`src/rtl/result_writeback_if.sv`:
```
// Result stream (producer -> writeback) and output-memory write bus (writeback -> memory).
interface result_writeback_if #(
    parameter int unsigned ACC_W  = 20,
    parameter int unsigned DATA_W = 8,
    parameter int unsigned LANES  = 4,
    parameter int unsigned ADR_W  = 8
) ();
    logic                    res_valid;
    logic [ACC_W-1:0]        res_data;
    logic                    res_last;
    logic                    res_ready;
    logic                    mem_req;
    logic [ADR_W-1:0]        mem_adr;
    logic [LANES*DATA_W-1:0] mem_wdata;
    logic [LANES-1:0]        mem_be;
    logic                    mem_ack;

    modport master (
        output res_valid, res_data, res_last, mem_ack,
        input  res_ready, mem_req, mem_adr, mem_wdata, mem_be
    );

    modport slave (
        input  res_valid, res_data, res_last, mem_ack,
        output res_ready, mem_req, mem_adr, mem_wdata, mem_be
    );
endinterface

```
`src/rtl/result_writeback.sv`:
```
// Saturates accumulator results, packs LANES per word, buffers two words and writes
// them to consecutive output-memory addresses; pulses o_done after the last word is acked.
module result_writeback #(
    parameter int unsigned ACC_W     = 20,
    parameter int unsigned DATA_W    = 8,
    parameter int unsigned LANES     = 4,
    parameter int unsigned ADR_W     = 8,
    parameter int unsigned NUM_WORDS = 43
) (
    input  logic                clk,
    input  logic                rst,
    input  logic                i_start,
    input  logic [ADR_W-1:0]    i_base_adr,
    result_writeback_if.slave   bus,
    output logic [ADR_W-1:0]    o_word_cnt,
    output logic                o_done,
    output logic                o_frame_err
);
    localparam int unsigned WORD_W = LANES * DATA_W;
    localparam int unsigned LANE_W = (LANES > 1) ? $clog2(LANES) : 1;
    localparam logic signed [ACC_W-1:0] SAT_MAX = ACC_W'((1 << (DATA_W - 1)) - 1);
    localparam logic signed [ACC_W-1:0] SAT_MIN = ~SAT_MAX;

    typedef enum logic [1:0] {S_IDLE, S_RUN, S_FIN} state_t;

    state_t              r_state;
    logic                r_closed;
    logic [LANE_W-1:0]   r_lane;
    logic [WORD_W-1:0]   r_pack_data;
    logic [LANES-1:0]    r_pack_be;
    logic [WORD_W-1:0]   r_q_data [2];
    logic [LANES-1:0]    r_q_be   [2];
    logic                r_q_last [2];
    logic [1:0]          r_count;
    logic [ADR_W-1:0]    r_base;
    logic [ADR_W-1:0]    r_word_cnt;
    logic                r_res_ready;
    logic                r_mem_req;
    logic [ADR_W-1:0]    r_mem_adr;
    logic                r_done;
    logic                r_frame_err;

    state_t              w_state_nxt;
    logic [DATA_W-1:0]   w_sat;
    logic [WORD_W-1:0]   w_pack_data;
    logic [LANES-1:0]    w_pack_be;
    logic                w_xfer;
    logic                w_push;
    logic                w_pop;
    logic                w_start;
    logic                w_last_ack;
    logic                w_closed_nxt;
    logic [1:0]          w_count_nxt;
    logic [ADR_W-1:0]    w_base_nxt;
    logic [ADR_W-1:0]    w_wc_nxt;

    assign w_start      = i_start && (r_state == S_IDLE);
    assign w_xfer       = bus.res_valid && r_res_ready;
    assign w_pop        = r_mem_req && bus.mem_ack;
    assign w_push       = w_xfer && ((r_lane == LANE_W'(LANES - 1)) || bus.res_last);
    assign w_last_ack   = w_pop && r_q_last[0];
    assign w_closed_nxt = w_start ? 1'b0 : ((w_xfer && bus.res_last) ? 1'b1 : r_closed);
    assign w_count_nxt  = w_start ? 2'd0 : (r_count + 2'(w_push) - 2'(w_pop));
    assign w_base_nxt   = w_start ? i_base_adr : r_base;
    assign w_wc_nxt     = w_start ? '0 : (r_word_cnt + ADR_W'(w_pop));

    // Clamp to the signed DATA_W range; in-range values are simply truncated
    always_comb begin
        w_sat = bus.res_data[DATA_W-1:0];
        if ($signed(bus.res_data) > SAT_MAX) begin
            w_sat = SAT_MAX[DATA_W-1:0];
        end else if ($signed(bus.res_data) < SAT_MIN) begin
            w_sat = SAT_MIN[DATA_W-1:0];
        end
    end

    always_comb begin
        w_pack_data = r_pack_data;
        w_pack_be   = r_pack_be;
        w_pack_data[r_lane*DATA_W +: DATA_W] = w_sat;
        w_pack_be[r_lane] = 1'b1;
    end

    always_comb begin
        w_state_nxt = r_state;
        unique case (r_state)
            S_IDLE:  if (i_start) w_state_nxt = S_RUN;
            S_RUN:   if (w_last_ack) w_state_nxt = S_FIN;
            S_FIN:   w_state_nxt = S_IDLE;
            default: w_state_nxt = S_IDLE;
        endcase
    end

    // Outputs are registered from next-state values so they always match the current state
    always_ff @(posedge clk or negedge rst) begin
        if (!rst) begin
            r_state     <= S_IDLE;
            r_closed    <= 1'b0;
            r_lane      <= '0;
            r_pack_data <= '0;
            r_pack_be   <= '0;
            r_q_data[0] <= '0;
            r_q_data[1] <= '0;
            r_q_be[0]   <= '0;
            r_q_be[1]   <= '0;
            r_q_last[0] <= 1'b0;
            r_q_last[1] <= 1'b0;
            r_count     <= '0;
            r_base      <= '0;
            r_word_cnt  <= '0;
            r_res_ready <= 1'b0;
            r_mem_req   <= 1'b0;
            r_mem_adr   <= '0;
            r_done      <= 1'b0;
            r_frame_err <= 1'b0;
        end else begin
            r_state     <= w_state_nxt;
            r_closed    <= w_closed_nxt;
            r_count     <= w_count_nxt;
            r_base      <= w_base_nxt;
            r_word_cnt  <= w_wc_nxt;
            r_res_ready <= (w_state_nxt == S_RUN) && !w_closed_nxt && (w_count_nxt != 2'd2);
            r_mem_req   <= (w_count_nxt != 2'd0);
            r_mem_adr   <= w_base_nxt + w_wc_nxt;
            r_done      <= (w_state_nxt == S_FIN);

            if (w_start) begin
                r_frame_err <= 1'b0;
            end else if ((w_last_ack && (r_word_cnt != ADR_W'(NUM_WORDS - 1))) ||
                         (bus.res_valid && r_closed)) begin
                r_frame_err <= 1'b1;
            end

            if (w_start || w_push) begin
                r_lane      <= '0;
                r_pack_data <= '0;
                r_pack_be   <= '0;
            end else if (w_xfer) begin
                r_lane      <= r_lane + LANE_W'(1);
                r_pack_data <= w_pack_data;
                r_pack_be   <= w_pack_be;
            end

            // Slot 0 is always the head; slot 1 is kept zero unless two words are held
            if (w_start) begin
                r_q_data[0] <= '0;
                r_q_data[1] <= '0;
                r_q_be[0]   <= '0;
                r_q_be[1]   <= '0;
                r_q_last[0] <= 1'b0;
                r_q_last[1] <= 1'b0;
            end else begin
                unique case ({w_push, w_pop})
                    2'b10: begin
                        if (r_count == 2'd0) begin
                            r_q_data[0] <= w_pack_data;
                            r_q_be[0]   <= w_pack_be;
                            r_q_last[0] <= bus.res_last;
                        end else begin
                            r_q_data[1] <= w_pack_data;
                            r_q_be[1]   <= w_pack_be;
                            r_q_last[1] <= bus.res_last;
                        end
                    end
                    2'b01: begin
                        r_q_data[0] <= r_q_data[1];
                        r_q_be[0]   <= r_q_be[1];
                        r_q_last[0] <= r_q_last[1];
                        r_q_data[1] <= '0;
                        r_q_be[1]   <= '0;
                        r_q_last[1] <= 1'b0;
                    end
                    2'b11: begin
                        if (r_count == 2'd1) begin
                            r_q_data[0] <= w_pack_data;
                            r_q_be[0]   <= w_pack_be;
                            r_q_last[0] <= bus.res_last;
                        end else begin
                            r_q_data[0] <= r_q_data[1];
                            r_q_be[0]   <= r_q_be[1];
                            r_q_last[0] <= r_q_last[1];
                            r_q_data[1] <= w_pack_data;
                            r_q_be[1]   <= w_pack_be;
                            r_q_last[1] <= bus.res_last;
                        end
                    end
                    default: ;
                endcase
            end
        end
    end

    assign bus.res_ready = r_res_ready;
    assign bus.mem_req   = r_mem_req;
    assign bus.mem_adr   = r_mem_adr;
    assign bus.mem_wdata = r_q_data[0];
    assign bus.mem_be    = r_q_be[0];
    assign o_word_cnt    = r_word_cnt;
    assign o_done        = r_done;
    assign o_frame_err   = r_frame_err;
endmodule

```
`src/flat_wrapper.sv`:
```
// flat-port wrapper written by rule: the top's interface ports become plain ports
module result_writeback_flat 
#(
    parameter int unsigned ACC_W     = 20,
    parameter int unsigned DATA_W    = 8,
    parameter int unsigned LANES     = 4,
    parameter int unsigned ADR_W     = 8,
    parameter int unsigned NUM_WORDS = 43
)
  (clk, rst, i_start, i_base_adr, o_word_cnt, o_done, o_frame_err, bus_res_valid, bus_res_data, bus_res_last, bus_mem_ack, bus_res_ready, bus_mem_req, bus_mem_adr, bus_mem_wdata, bus_mem_be);
  result_writeback_if #(.ACC_W(ACC_W), .DATA_W(DATA_W), .LANES(LANES), .ADR_W(ADR_W)) bus_i ();
  input  logic clk;
  input  logic rst;
  input  logic i_start;
  input  logic [ADR_W-1:0] i_base_adr;
  output logic [ADR_W-1:0] o_word_cnt;
  output logic o_done;
  output logic o_frame_err;
  input wire logic [$bits(bus_i.res_valid)-1:0] bus_res_valid;
  input wire logic [$bits(bus_i.res_data)-1:0] bus_res_data;
  input wire logic [$bits(bus_i.res_last)-1:0] bus_res_last;
  input wire logic [$bits(bus_i.mem_ack)-1:0] bus_mem_ack;
  output wire logic [$bits(bus_i.res_ready)-1:0] bus_res_ready;
  output wire logic [$bits(bus_i.mem_req)-1:0] bus_mem_req;
  output wire logic [$bits(bus_i.mem_adr)-1:0] bus_mem_adr;
  output wire logic [$bits(bus_i.mem_wdata)-1:0] bus_mem_wdata;
  output wire logic [$bits(bus_i.mem_be)-1:0] bus_mem_be;
  assign bus_i.res_valid = bus_res_valid;
  assign bus_i.res_data = bus_res_data;
  assign bus_i.res_last = bus_res_last;
  assign bus_i.mem_ack = bus_mem_ack;
  assign bus_res_ready = bus_i.res_ready;
  assign bus_mem_req = bus_i.mem_req;
  assign bus_mem_adr = bus_i.mem_adr;
  assign bus_mem_wdata = bus_i.mem_wdata;
  assign bus_mem_be = bus_i.mem_be;
  result_writeback #(.ACC_W(ACC_W), .DATA_W(DATA_W), .LANES(LANES), .ADR_W(ADR_W), .NUM_WORDS(NUM_WORDS)) u_core (.clk(clk), .rst(rst), .i_start(i_start), .i_base_adr(i_base_adr), .bus(bus_i), .o_word_cnt(o_word_cnt), .o_done(o_done), .o_frame_err(o_frame_err));
endmodule
```
`config.mk`:
```
export PLATFORM = asap7
export DESIGN_NAME = result_writeback_flat
export DESIGN_NICKNAME = d
export VERILOG_FILES = /design/src/rtl/result_writeback_if.sv /design/src/rtl/result_writeback.sv /design/src/flat_wrapper.sv
export SDC_FILE = /design/constraint.sdc
export NUM_CORES = 1
export LEC_CHECK = 0
export BUFFER_PORTS_ARGS = -buffer_cell BUFx2_ASAP7_75t_R
export CAP_MARGIN = 25
export CORE_MARGIN = 1.2
export CORE_UTILIZATION = 40
export CORNER = BC
export CTS_CLUSTER_SIZE = 12
export DETAILED_ROUTE_END_ITERATION = 16
export PLACE_DENSITY = 0.73
export RECOVER_POWER = 25
export SLEW_MARGIN = 20
export SYNTH_ARGS = -nofsm -noshare
export SYNTH_HDL_FRONTEND = slang
export SYNTH_SLANG_ARGS = --single-unit
```
`constraint.sdc`:
```
# times in ps, capacitances in fF
create_clock -name clk -period 350 [get_ports clk]
set_input_delay 105 -clock clk [delete_from_list [all_inputs] [get_ports clk]]
set_output_delay 105 -clock clk [all_outputs]
set_load 5 [all_outputs]
```
==> run summary, run 1 <==
Result of the run: finished clean
Arr. time, crit path: 348 ps
Core outline area: 267 sq um
Chip width: 18.9 um
Root buffer cell: BUFx4_ASAP7_75t_R
Dominant cell type by area after synthesis: DFFASRHQNx1_ASAP7_75t_R
Fraction of M4 tracks used by global routing: 0.0221
GR peak layer: M2
Fraction of registers with async set or reset after synthesis: 1.00
Clk network pwr share: 0.203
Number of I/O port buffers: 89
Area of all sequential standard cells: 54.6 sq um
Drt drc: 0
Average cell area after synthesis: 0.152 sq um
Critical Path Source Type: flip-flop
IR drop worst, VDD: 0.00820 V
Setup slack after layout: 48.6 ps
Hold path depth: 1
Clk slew on worst S/H paths: 12 ps
Area delta synth->final: 15.7%
Layout fillers: 1326
Number of flip-flops and latches in the synthesized netlist: 144
Register-to-register setup slack: 49 ps
Maximum frequency from static timing analysis: 3320 MHz
Endpoint, Worst Hold: u_core.r_q_be[1]$_DFFE_PN0P_
Class of the most critical setup path: flip-flop to flip-flop
Post-route clock skew: 6.37 ps
Effective utilization at floorplan: 0.410
Wire length of the first global-routing pass: 3380 um
Number of cells on the worst reg-to-reg path: 11
Total number of clock tree sinks: 144
# H-tree levels: 4
Site row count: 60
Worst slack on hold paths: 38.0 ps
Tot GR Track Use: 0.0722
Element type at the critical path end: flip-flop
Total die area: 358 sq um
PwrDens: 24600 nW/um^2
Placer Congestion: 0.549
Share of the synthesized area in the top cell type: 0.499
Standard cell with the maximum stage delay on the critical path: DFFASRHQNx1_ASAP7_75t_R
Netlist area before placement: 109 sq um
Slew at the pin closest to its max-slew limit: 137 ps
Final Hold Violating Endpoints: 0
Critical Path, Cell by Cell: NAND3x2 -> BUFx3 -> OR2x2 -> OA21x2 -> FAx1 -> INVx1 -> AND3x1 -> AO21x1 -> OA222x2 -> OA22x2 -> XNOR2x1
Sequential fraction of design power: 0.297
Part of the power in combinational logic: 0.500
Commonest non-fill, non-tap cells in the layout: DFFASRHQNx1_ASAP7_75t_R, TIEHIx1_ASAP7_75t_R, AO21x1_ASAP7_75t_R
Share of the cycle needed by the critical path after routing: 0.861
Antenna Violating Nets Remaining: 0
Pre-CTS setup slack: -2.54 ps
Total number of yosys warnings: 1
Largest net degree at the start of global routing: 39
WL final: 2130 um
Net count reported at finish: 945
Area used by multi-input combinational logic: 44.9 sq um
Global route overflow: 0
Share of post-route cells with drive strength above 1: 0.246
Max-cap violations: 0
Tightest slew margin relative to the limit: 0.573
Required arrival time at the worst endpoint: 396 ps
Hold-fix buffers at CTS: 0
Ratio of routed vias to standard cells: 6.97
Worst hold path type: flip-flop to flip-flop
RSZ-0062 raised after global routing: false
Cells taking the most area after synthesis: DFFASRHQNx1_ASAP7_75t_R, AO21x1_ASAP7_75t_R, OAI22x1_ASAP7_75t_R, BUFx2_ASAP7_75t_R, AOI21x1_ASAP7_75t_R
Router iterations before antenna repair: 4
Number of vias in the routed layout: 7251
DRT iter0 DRCs: 136
Worst reg2reg startpoint: u_core.o_done$_DFF_PN0_
Number of different library cells in the post-synthesis netlist: 41
Source-to-sink clock delay at the later pin of the worst-skew pair: 64 ps
Maximum buffer depth of the clock tree: 2
Crit-path max FO: 24
Share of total power consumed by net switching: 0.419
Switching power: 1310 uW
Diode count: 0
Critical R2R Capture: u_core.bus.mem_adr[7]$_DFF_PN0_
Hold Startpoint: u_core.r_q_be[1]$_DFFE_PN0P_
TritonCTS clock tree: built
Number of CTS-inserted buffers: 17
Via count of the first global-routing pass: 6545
Final number of setup-violating endpoints: 0
M3 track utilization from global routing: 0.140
Detail-routed net length per standard cell: 2.05 um
M2 usage in global routing: 0.170
Crit path time final: 301 ps
Top-Level Pins: 90
Total setup buffers inserted after CTS: 0
Cell-internal power: 1810 uW
Most used flip-flop cell after synthesis: DFFASRHQNx1_ASAP7_75t_R
Leakage dissipation: 0.0551 uW
Post-cts resize count: 0
Final HPWL from detailed placement: 1550 um
Register area share after synthesis: 0.499
Instance count of the mapped netlist: 720
Biggest cell delay along the critical path: 55 ps
Final Max Tran Viols: 0
Die H: 18.9 um
## power groups by stage
stage / Combinational, uW / Sequential (uW) / Clock, uW
6_report: 1560 / 925 / 633
5_1_grt: 1630 / 935 / 660
4_1_cts: 1560 / 925 / 639
3_5_place_dp: 1560 / 935 / 0
3_3_place_gp: 1550 / 932 / 0
2_1_floorplan: 1430 / 910 / 0
## Yosys cell counts (3+ instances only)
cell type                count
OA211x2_ASAP7_75t_R         10
NOR2x1_ASAP7_75t_R          39
AO32x1_ASAP7_75t_R           7
OAI21x1_ASAP7_75t_R         12
AND5x1_ASAP7_75t_R           3
INVx1_ASAP7_75t_R           80
AOI21x1_ASAP7_75t_R         33
NAND2x1_ASAP7_75t_R         32
XNOR2x2_ASAP7_75t_R         14
OA21x2_ASAP7_75t_R          17
AO21x1_ASAP7_75t_R         109
OR4x1_ASAP7_75t_R            4
OR2x2_ASAP7_75t_R           11
BUFx4f_ASAP7_75t_R           4
BUFx6f_ASAP7_75t_R           5
OA22x2_ASAP7_75t_R           3
AND2x2_ASAP7_75t_R          16
AND3x1_ASAP7_75t_R          12
BUFx2_ASAP7_75t_R           63
DFFASRHQNx1_ASAP7_75t_R    144
XNOR2x1_ASAP7_75t_R          3
BUFx3_ASAP7_75t_R            9
OR3x1_ASAP7_75t_R            5
AND4x1_ASAP7_75t_R           5
OAI22x1_ASAP7_75t_R         59
## cells by family (layout without fill, tap and decap cells)
logic type / count (synthesis) / after routing / synth area share
other: 1 / 144 / 0.000400
XOR/XNOR: 19 / 19 / 0.0283
AO/OA/AOI/OAI: 254 / 254 / 0.258
AND/OR/NAND/NOR: 135 / 135 / 0.114
flip-flops: 144 / 144 / 0.499
adder cells (fa/ha/maj): 4 / 4 / 0.00613
buffers and inverters: 163 / 220 / 0.0932
## how the worst max path moves through the flow
stage	from	slack [ps]	to	cells after the start
after floorplan	i_start	-5	u_core.bus.mem_adr[7]$_DFF_PN0_	15
after global placement	i_start	0.6	u_core.bus.mem_adr[7]$_DFF_PN0_	12
after detailed placement	i_start	-3	u_core.bus.mem_adr[7]$_DFF_PN0_	12
after CTS	u_core.r_state[0]$_DFF_PN0_	48	u_core.bus.mem_adr[7]$_DFF_PN0_	11
after global routing	u_core.r_state[0]$_DFF_PN0_	37	u_core.bus.mem_adr[7]$_DFF_PN0_	11
final	u_core.o_done$_DFF_PN0_	49	u_core.bus.mem_adr[7]$_DFF_PN0_	11
## per-layer routing
metal	routed length, um	up-vias
M5	78	0
M4	192	78
M2	814	4120
M3	1040	421
M6	0	0
M7	0	-
M1	-	2632
## registers in the layout, indices dropped and copies added, names as in the netlist, 2 cells and up
| name | flops |
|---|---|
| u_core.r_base | 8 |
| u_core.bus.mem_adr | 8 |
| u_core.r_q_be | 4 |
| u_core.bus.mem_wdata | 32 |
| u_core.r_lane | 2 |
| u_core.r_pack_data | 32 |
| u_core.r_pack_be | 4 |
| u_core.o_word_cnt | 8 |
| u_core.r_q_last | 2 |
| u_core.r_count | 2 |
| u_core.bus.mem_be | 4 |
| u_core.r_q_data | 32 |
## area by class of cell
cell class              instances  area share
multi-input cells             412       0.355
well taps                     120      0.0277
tie cells                     144      0.0498
clock buffers                  24      0.0372
clock inverters                 6     0.00438
repair buffers                108      0.0661
inverters                      82      0.0286
flip-flops and latches        144       0.432
## stage by stage
stage / std cells / util / TNS, ps / total power (uW) / instance area [sq um]
floorplan: 863 / - / -5.26 / 2340 / 116
global placement: 1010 / 0.455 / 0 / 2480 / 121
detailed placement: 1010 / 0.455 / -2.54 / 2490 / 121
CTS: 1040 / 0.474 / 0 / 3130 / 127
global route: 1040 / 0.474 / 0 / 3220 / 126
finish: 1040 / 0.474 / 0 / 3120 / 126
## critical path: cells and delay by family (launching register included)
family	cells	cell delay, ps
XOR/XNOR	1	15
AND/OR/NAND/NOR	3	73
flip-flops	1	55
adder cells (fa/ha/maj)	1	14
AO/OA/AOI/OAI	4	76
buffers and inverters	2	49
Power figures use the tool's default switching activity.
==> run 2: changes to the inputs <==
--- a/config.mk
+++ b/config.mk
@@ -7,7 +7,7 @@
 export LEC_CHECK = 0
 export BUFFER_PORTS_ARGS = -buffer_cell BUFx2_ASAP7_75t_R
 export CAP_MARGIN = 25
-export CORE_MARGIN = 1.2
+export CORE_MARGIN = 1
 export CORE_UTILIZATION = 40
 export CORNER = BC
 export CTS_CLUSTER_SIZE = 12
==> run summary, run 2 (same netlist as run 1, synthesis figures left out) <==
PwrDens: 24600 nW/um^2 (about the same)
Family of cells with the greatest summed delay on the critical path: simple AND/OR/NAND/NOR gates (was compound AO/OA/AOI/OAI gates)
Core outline area: 267 sq um (unchanged)
Detail-routed net length per standard cell: 2.03 um (was 2.05 um)
Share of the cycle needed by the critical path after routing: 0.854 (was 0.861)
Maximum buffer depth of the clock tree: 2 (unchanged)
Number of cells on the worst reg-to-reg path: 11 (unchanged)
Net count reported at finish: 949 (was 945)
Total setup buffers inserted after CTS: 0 (unchanged)
Worst hold path type: flip-flop to flip-flop (unchanged)
Site row count: 60 (unchanged)
Top-Level Pins: 90 (unchanged)
DP Cell Count: 1014 (was 1010)
Final HPWL from detailed placement: 1560 um (was 1550 um)
Router iterations before antenna repair: 4 (unchanged)
Ratio of routed vias to standard cells: 6.89 (was 6.97)
Register-to-register setup slack: 51 ps (was 49 ps)
Critical R2R Capture: u_core.bus.mem_adr[7]$_DFF_PN0_ (unchanged)
Critical Path Source Type: flip-flop (unchanged)
Slew at the pin closest to its max-slew limit: 177 ps (was 137 ps)
Leakage dissipation: 0.0554 uW (was 0.0551 uW)
Post-cts resize count: 0 (unchanged)
Chip width: 18.5 um (was 18.9 um)
Source-to-sink clock delay at the later pin of the worst-skew pair: 63 ps (was 64 ps)
WL final: 2120 um (was 2130 um)
Element type at the critical path end: flip-flop (unchanged)
DRT iter0 DRCs: 132 (was 136)
Wire length of the first global-routing pass: 3390 um (was 3380 um)
TritonCTS clock tree: built (unchanged)
Total number of clock tree sinks: 144 (unchanged)
Required arrival time at the worst endpoint: 398 ps (was 396 ps)
Maximum frequency from static timing analysis: 3350 MHz (was 3320 MHz)
Placer Congestion: 0.587 (was 0.549)
Launch point of the critical path: u_core.o_done$_DFF_PN0_ (unchanged)
Standard cell with the maximum stage delay on the critical path: DFFASRHQNx1_ASAP7_75t_R (unchanged)
Tot GR Track Use: 0.0761 (was 0.0722)
Hold-fix buffers at CTS: 0 (unchanged)
Critical Path, Cell by Cell: NAND3x1 -> BUFx6f -> BUFx3 -> AND2x2 -> FAx1 -> INVx1 -> AND3x1 -> AO21x1 -> OA222x2 -> OA22x2 -> XNOR2x1 (was NAND3x2 -> BUFx3 -> OR2x2 -> OA21x2 -> FAx1 -> INVx1 -> AND3x1 -> AO21x1 -> OA222x2 -> OA22x2 -> XNOR2x1)
Drt drc: 0 (unchanged)
Post-route clock skew: 4.75 ps (was 6.37 ps)
RSZ-0062 raised after global routing: false (unchanged)
Worst reg2reg startpoint: u_core.o_done$_DFF_PN0_ (unchanged)
Biggest cell delay along the critical path: 51 ps (was 55 ps)
Routed length on M2: 815 um (was 814 um)
Effective utilization at floorplan: 0.410 (unchanged)
Final standard cell count with taps included and fillers excluded: 1045 (was 1040)
Area used by multi-input combinational logic: 44.7 sq um (was 44.9 sq um)
Class of the most critical setup path: flip-flop to flip-flop (unchanged)
Top metal layer carrying routed signals: M5 (unchanged)
M4 wire length: 198 um (was 192 um)
Crit-path max FO: 23 (was 24)
IR drop worst, VDD: 0.00816 V (was 0.00820 V)
Max-cap violations: 0 (unchanged)
Result of the run: finished clean (unchanged)
Largest net degree at the start of global routing: 48 (was 39)
Clk slew on worst S/H paths: 12 ps (about the same)
Tightest slew margin relative to the limit: 0.446 (was 0.573)
Area delta synth->final: 15.8% (was 15.7%)
Via count of the first global-routing pass: 6599 (was 6545)
Worst slack on hold paths: 38.4 ps (was 38.0 ps)
Commonest non-fill, non-tap cells in the layout: DFFASRHQNx1_ASAP7_75t_R, TIEHIx1_ASAP7_75t_R, AO21x1_ASAP7_75t_R (unchanged)
Arr. time, crit path: 347 ps (was 348 ps)
Final Hold Violating Endpoints: 0 (unchanged)
Setup TNS after final layout: 0 ps (unchanged)
Root buffer cell: BUFx4_ASAP7_75t_R (unchanged)
Final number of setup-violating endpoints: 0 (unchanged)
Total die area: 343 sq um (was 358 sq um)
Share of post-route cells with drive strength above 1: 0.249 (was 0.246)
Crit path time final: 299 ps (was 301 ps)
Number of CTS-inserted buffers: 17 (unchanged)
Area of all sequential standard cells: 54.6 sq um (unchanged)
Number of I/O port buffers: 89 (unchanged)
Number of vias in the routed layout: 7197 (was 7251)
Antenna Violating Nets Remaining: 0 (unchanged)
Global route overflow: 0 (unchanged)
Sum of M3 wire segment lengths after detailed routing: 1050 um (was 1040 um)
Die H: 18.5 um (was 18.9 um)
Layout fillers: 1363 (was 1326)
Last element of the critical path: u_core.bus.mem_adr[7]$_DFF_PN0_ (unchanged)
# H-tree levels: 4 (unchanged)
Critical path depth in cells: 11 (unchanged)
Final Max Tran Viols: 0 (unchanged)
Diode count: 0 (unchanged)
WP buf/inv: 3 (was 2)
[run 2: area by class of cell]
type / count / share of cell area
clock buffers: 22 / 0.0358
clock inverters: 9 / 0.00633
inverters: 82 / 0.0286
multi-input cells: 412 / 0.353
flip-flops and latches: 144 / 0.431
well taps: 120 / 0.0276
tie cells: 144 / 0.0497
repair buffers: 112 / 0.0677
[run 2: stage by stage]
stage | setup slack, ps | utilization | power (uW) | instance area (sq um)
finish | 51.2 | 0.475 | 3120 | 127
floorplan | -5.26 | - | 2340 | 116
global placement | 1.16 | 0.456 | 2480 | 122
CTS | 56.1 | 0.476 | 3140 | 127
detailed placement | -0.111 | 0.456 | 2490 | 122
global route | 41.5 | 0.475 | 3230 | 127
[run 2: worst min-delay path by stage]
stage / from / endpoint / slack (ps) / depth (start not counted)
after floorplan: u_core.r_q_be[0]$_DFFE_PN0P_ / u_core.r_q_be[0]$_DFFE_PN0P_ / 37 / 1
after global placement: u_core.r_q_be[0]$_DFFE_PN0P_ / u_core.r_q_be[0]$_DFFE_PN0P_ / 38 / 1
after detailed placement: u_core.r_q_be[0]$_DFFE_PN0P_ / u_core.r_q_be[0]$_DFFE_PN0P_ / 38 / 1
after CTS: u_core.r_q_be[0]$_DFFE_PN0P_ / u_core.r_q_be[0]$_DFFE_PN0P_ / 38 / 1
after global routing: u_core.r_q_data[29]$_DFFE_PN0P_ / u_core.r_q_data[29]$_DFFE_PN0P_ / 39 / 1
final: u_core.r_q_be[2]$_DFFE_PN0P_ / u_core.r_q_be[2]$_DFFE_PN0P_ / 38 / 1
[run 2: metal layers]
layer | track usage | vias to the layer above
M6 | 0 | 0
M3 | 0.148 | 387
M2 | 0.181 | 4100
M4 | 0.0238 | 69
M7 | 0 | -
M5 | 0.0216 | 0
M1 | - | 2641
[run 2: where the power goes]
| group | internal (uW) | switching [uW] | leakage [uW] |
|---|---|---|---|
| Combinational | 637 | 919 | 0.0351 |
| Sequential | 790 | 133 | 0.0153 |
| Clock | 381 | 261 | 0.00495 |
| Total | 1810 | 1310 | 0.0554 |
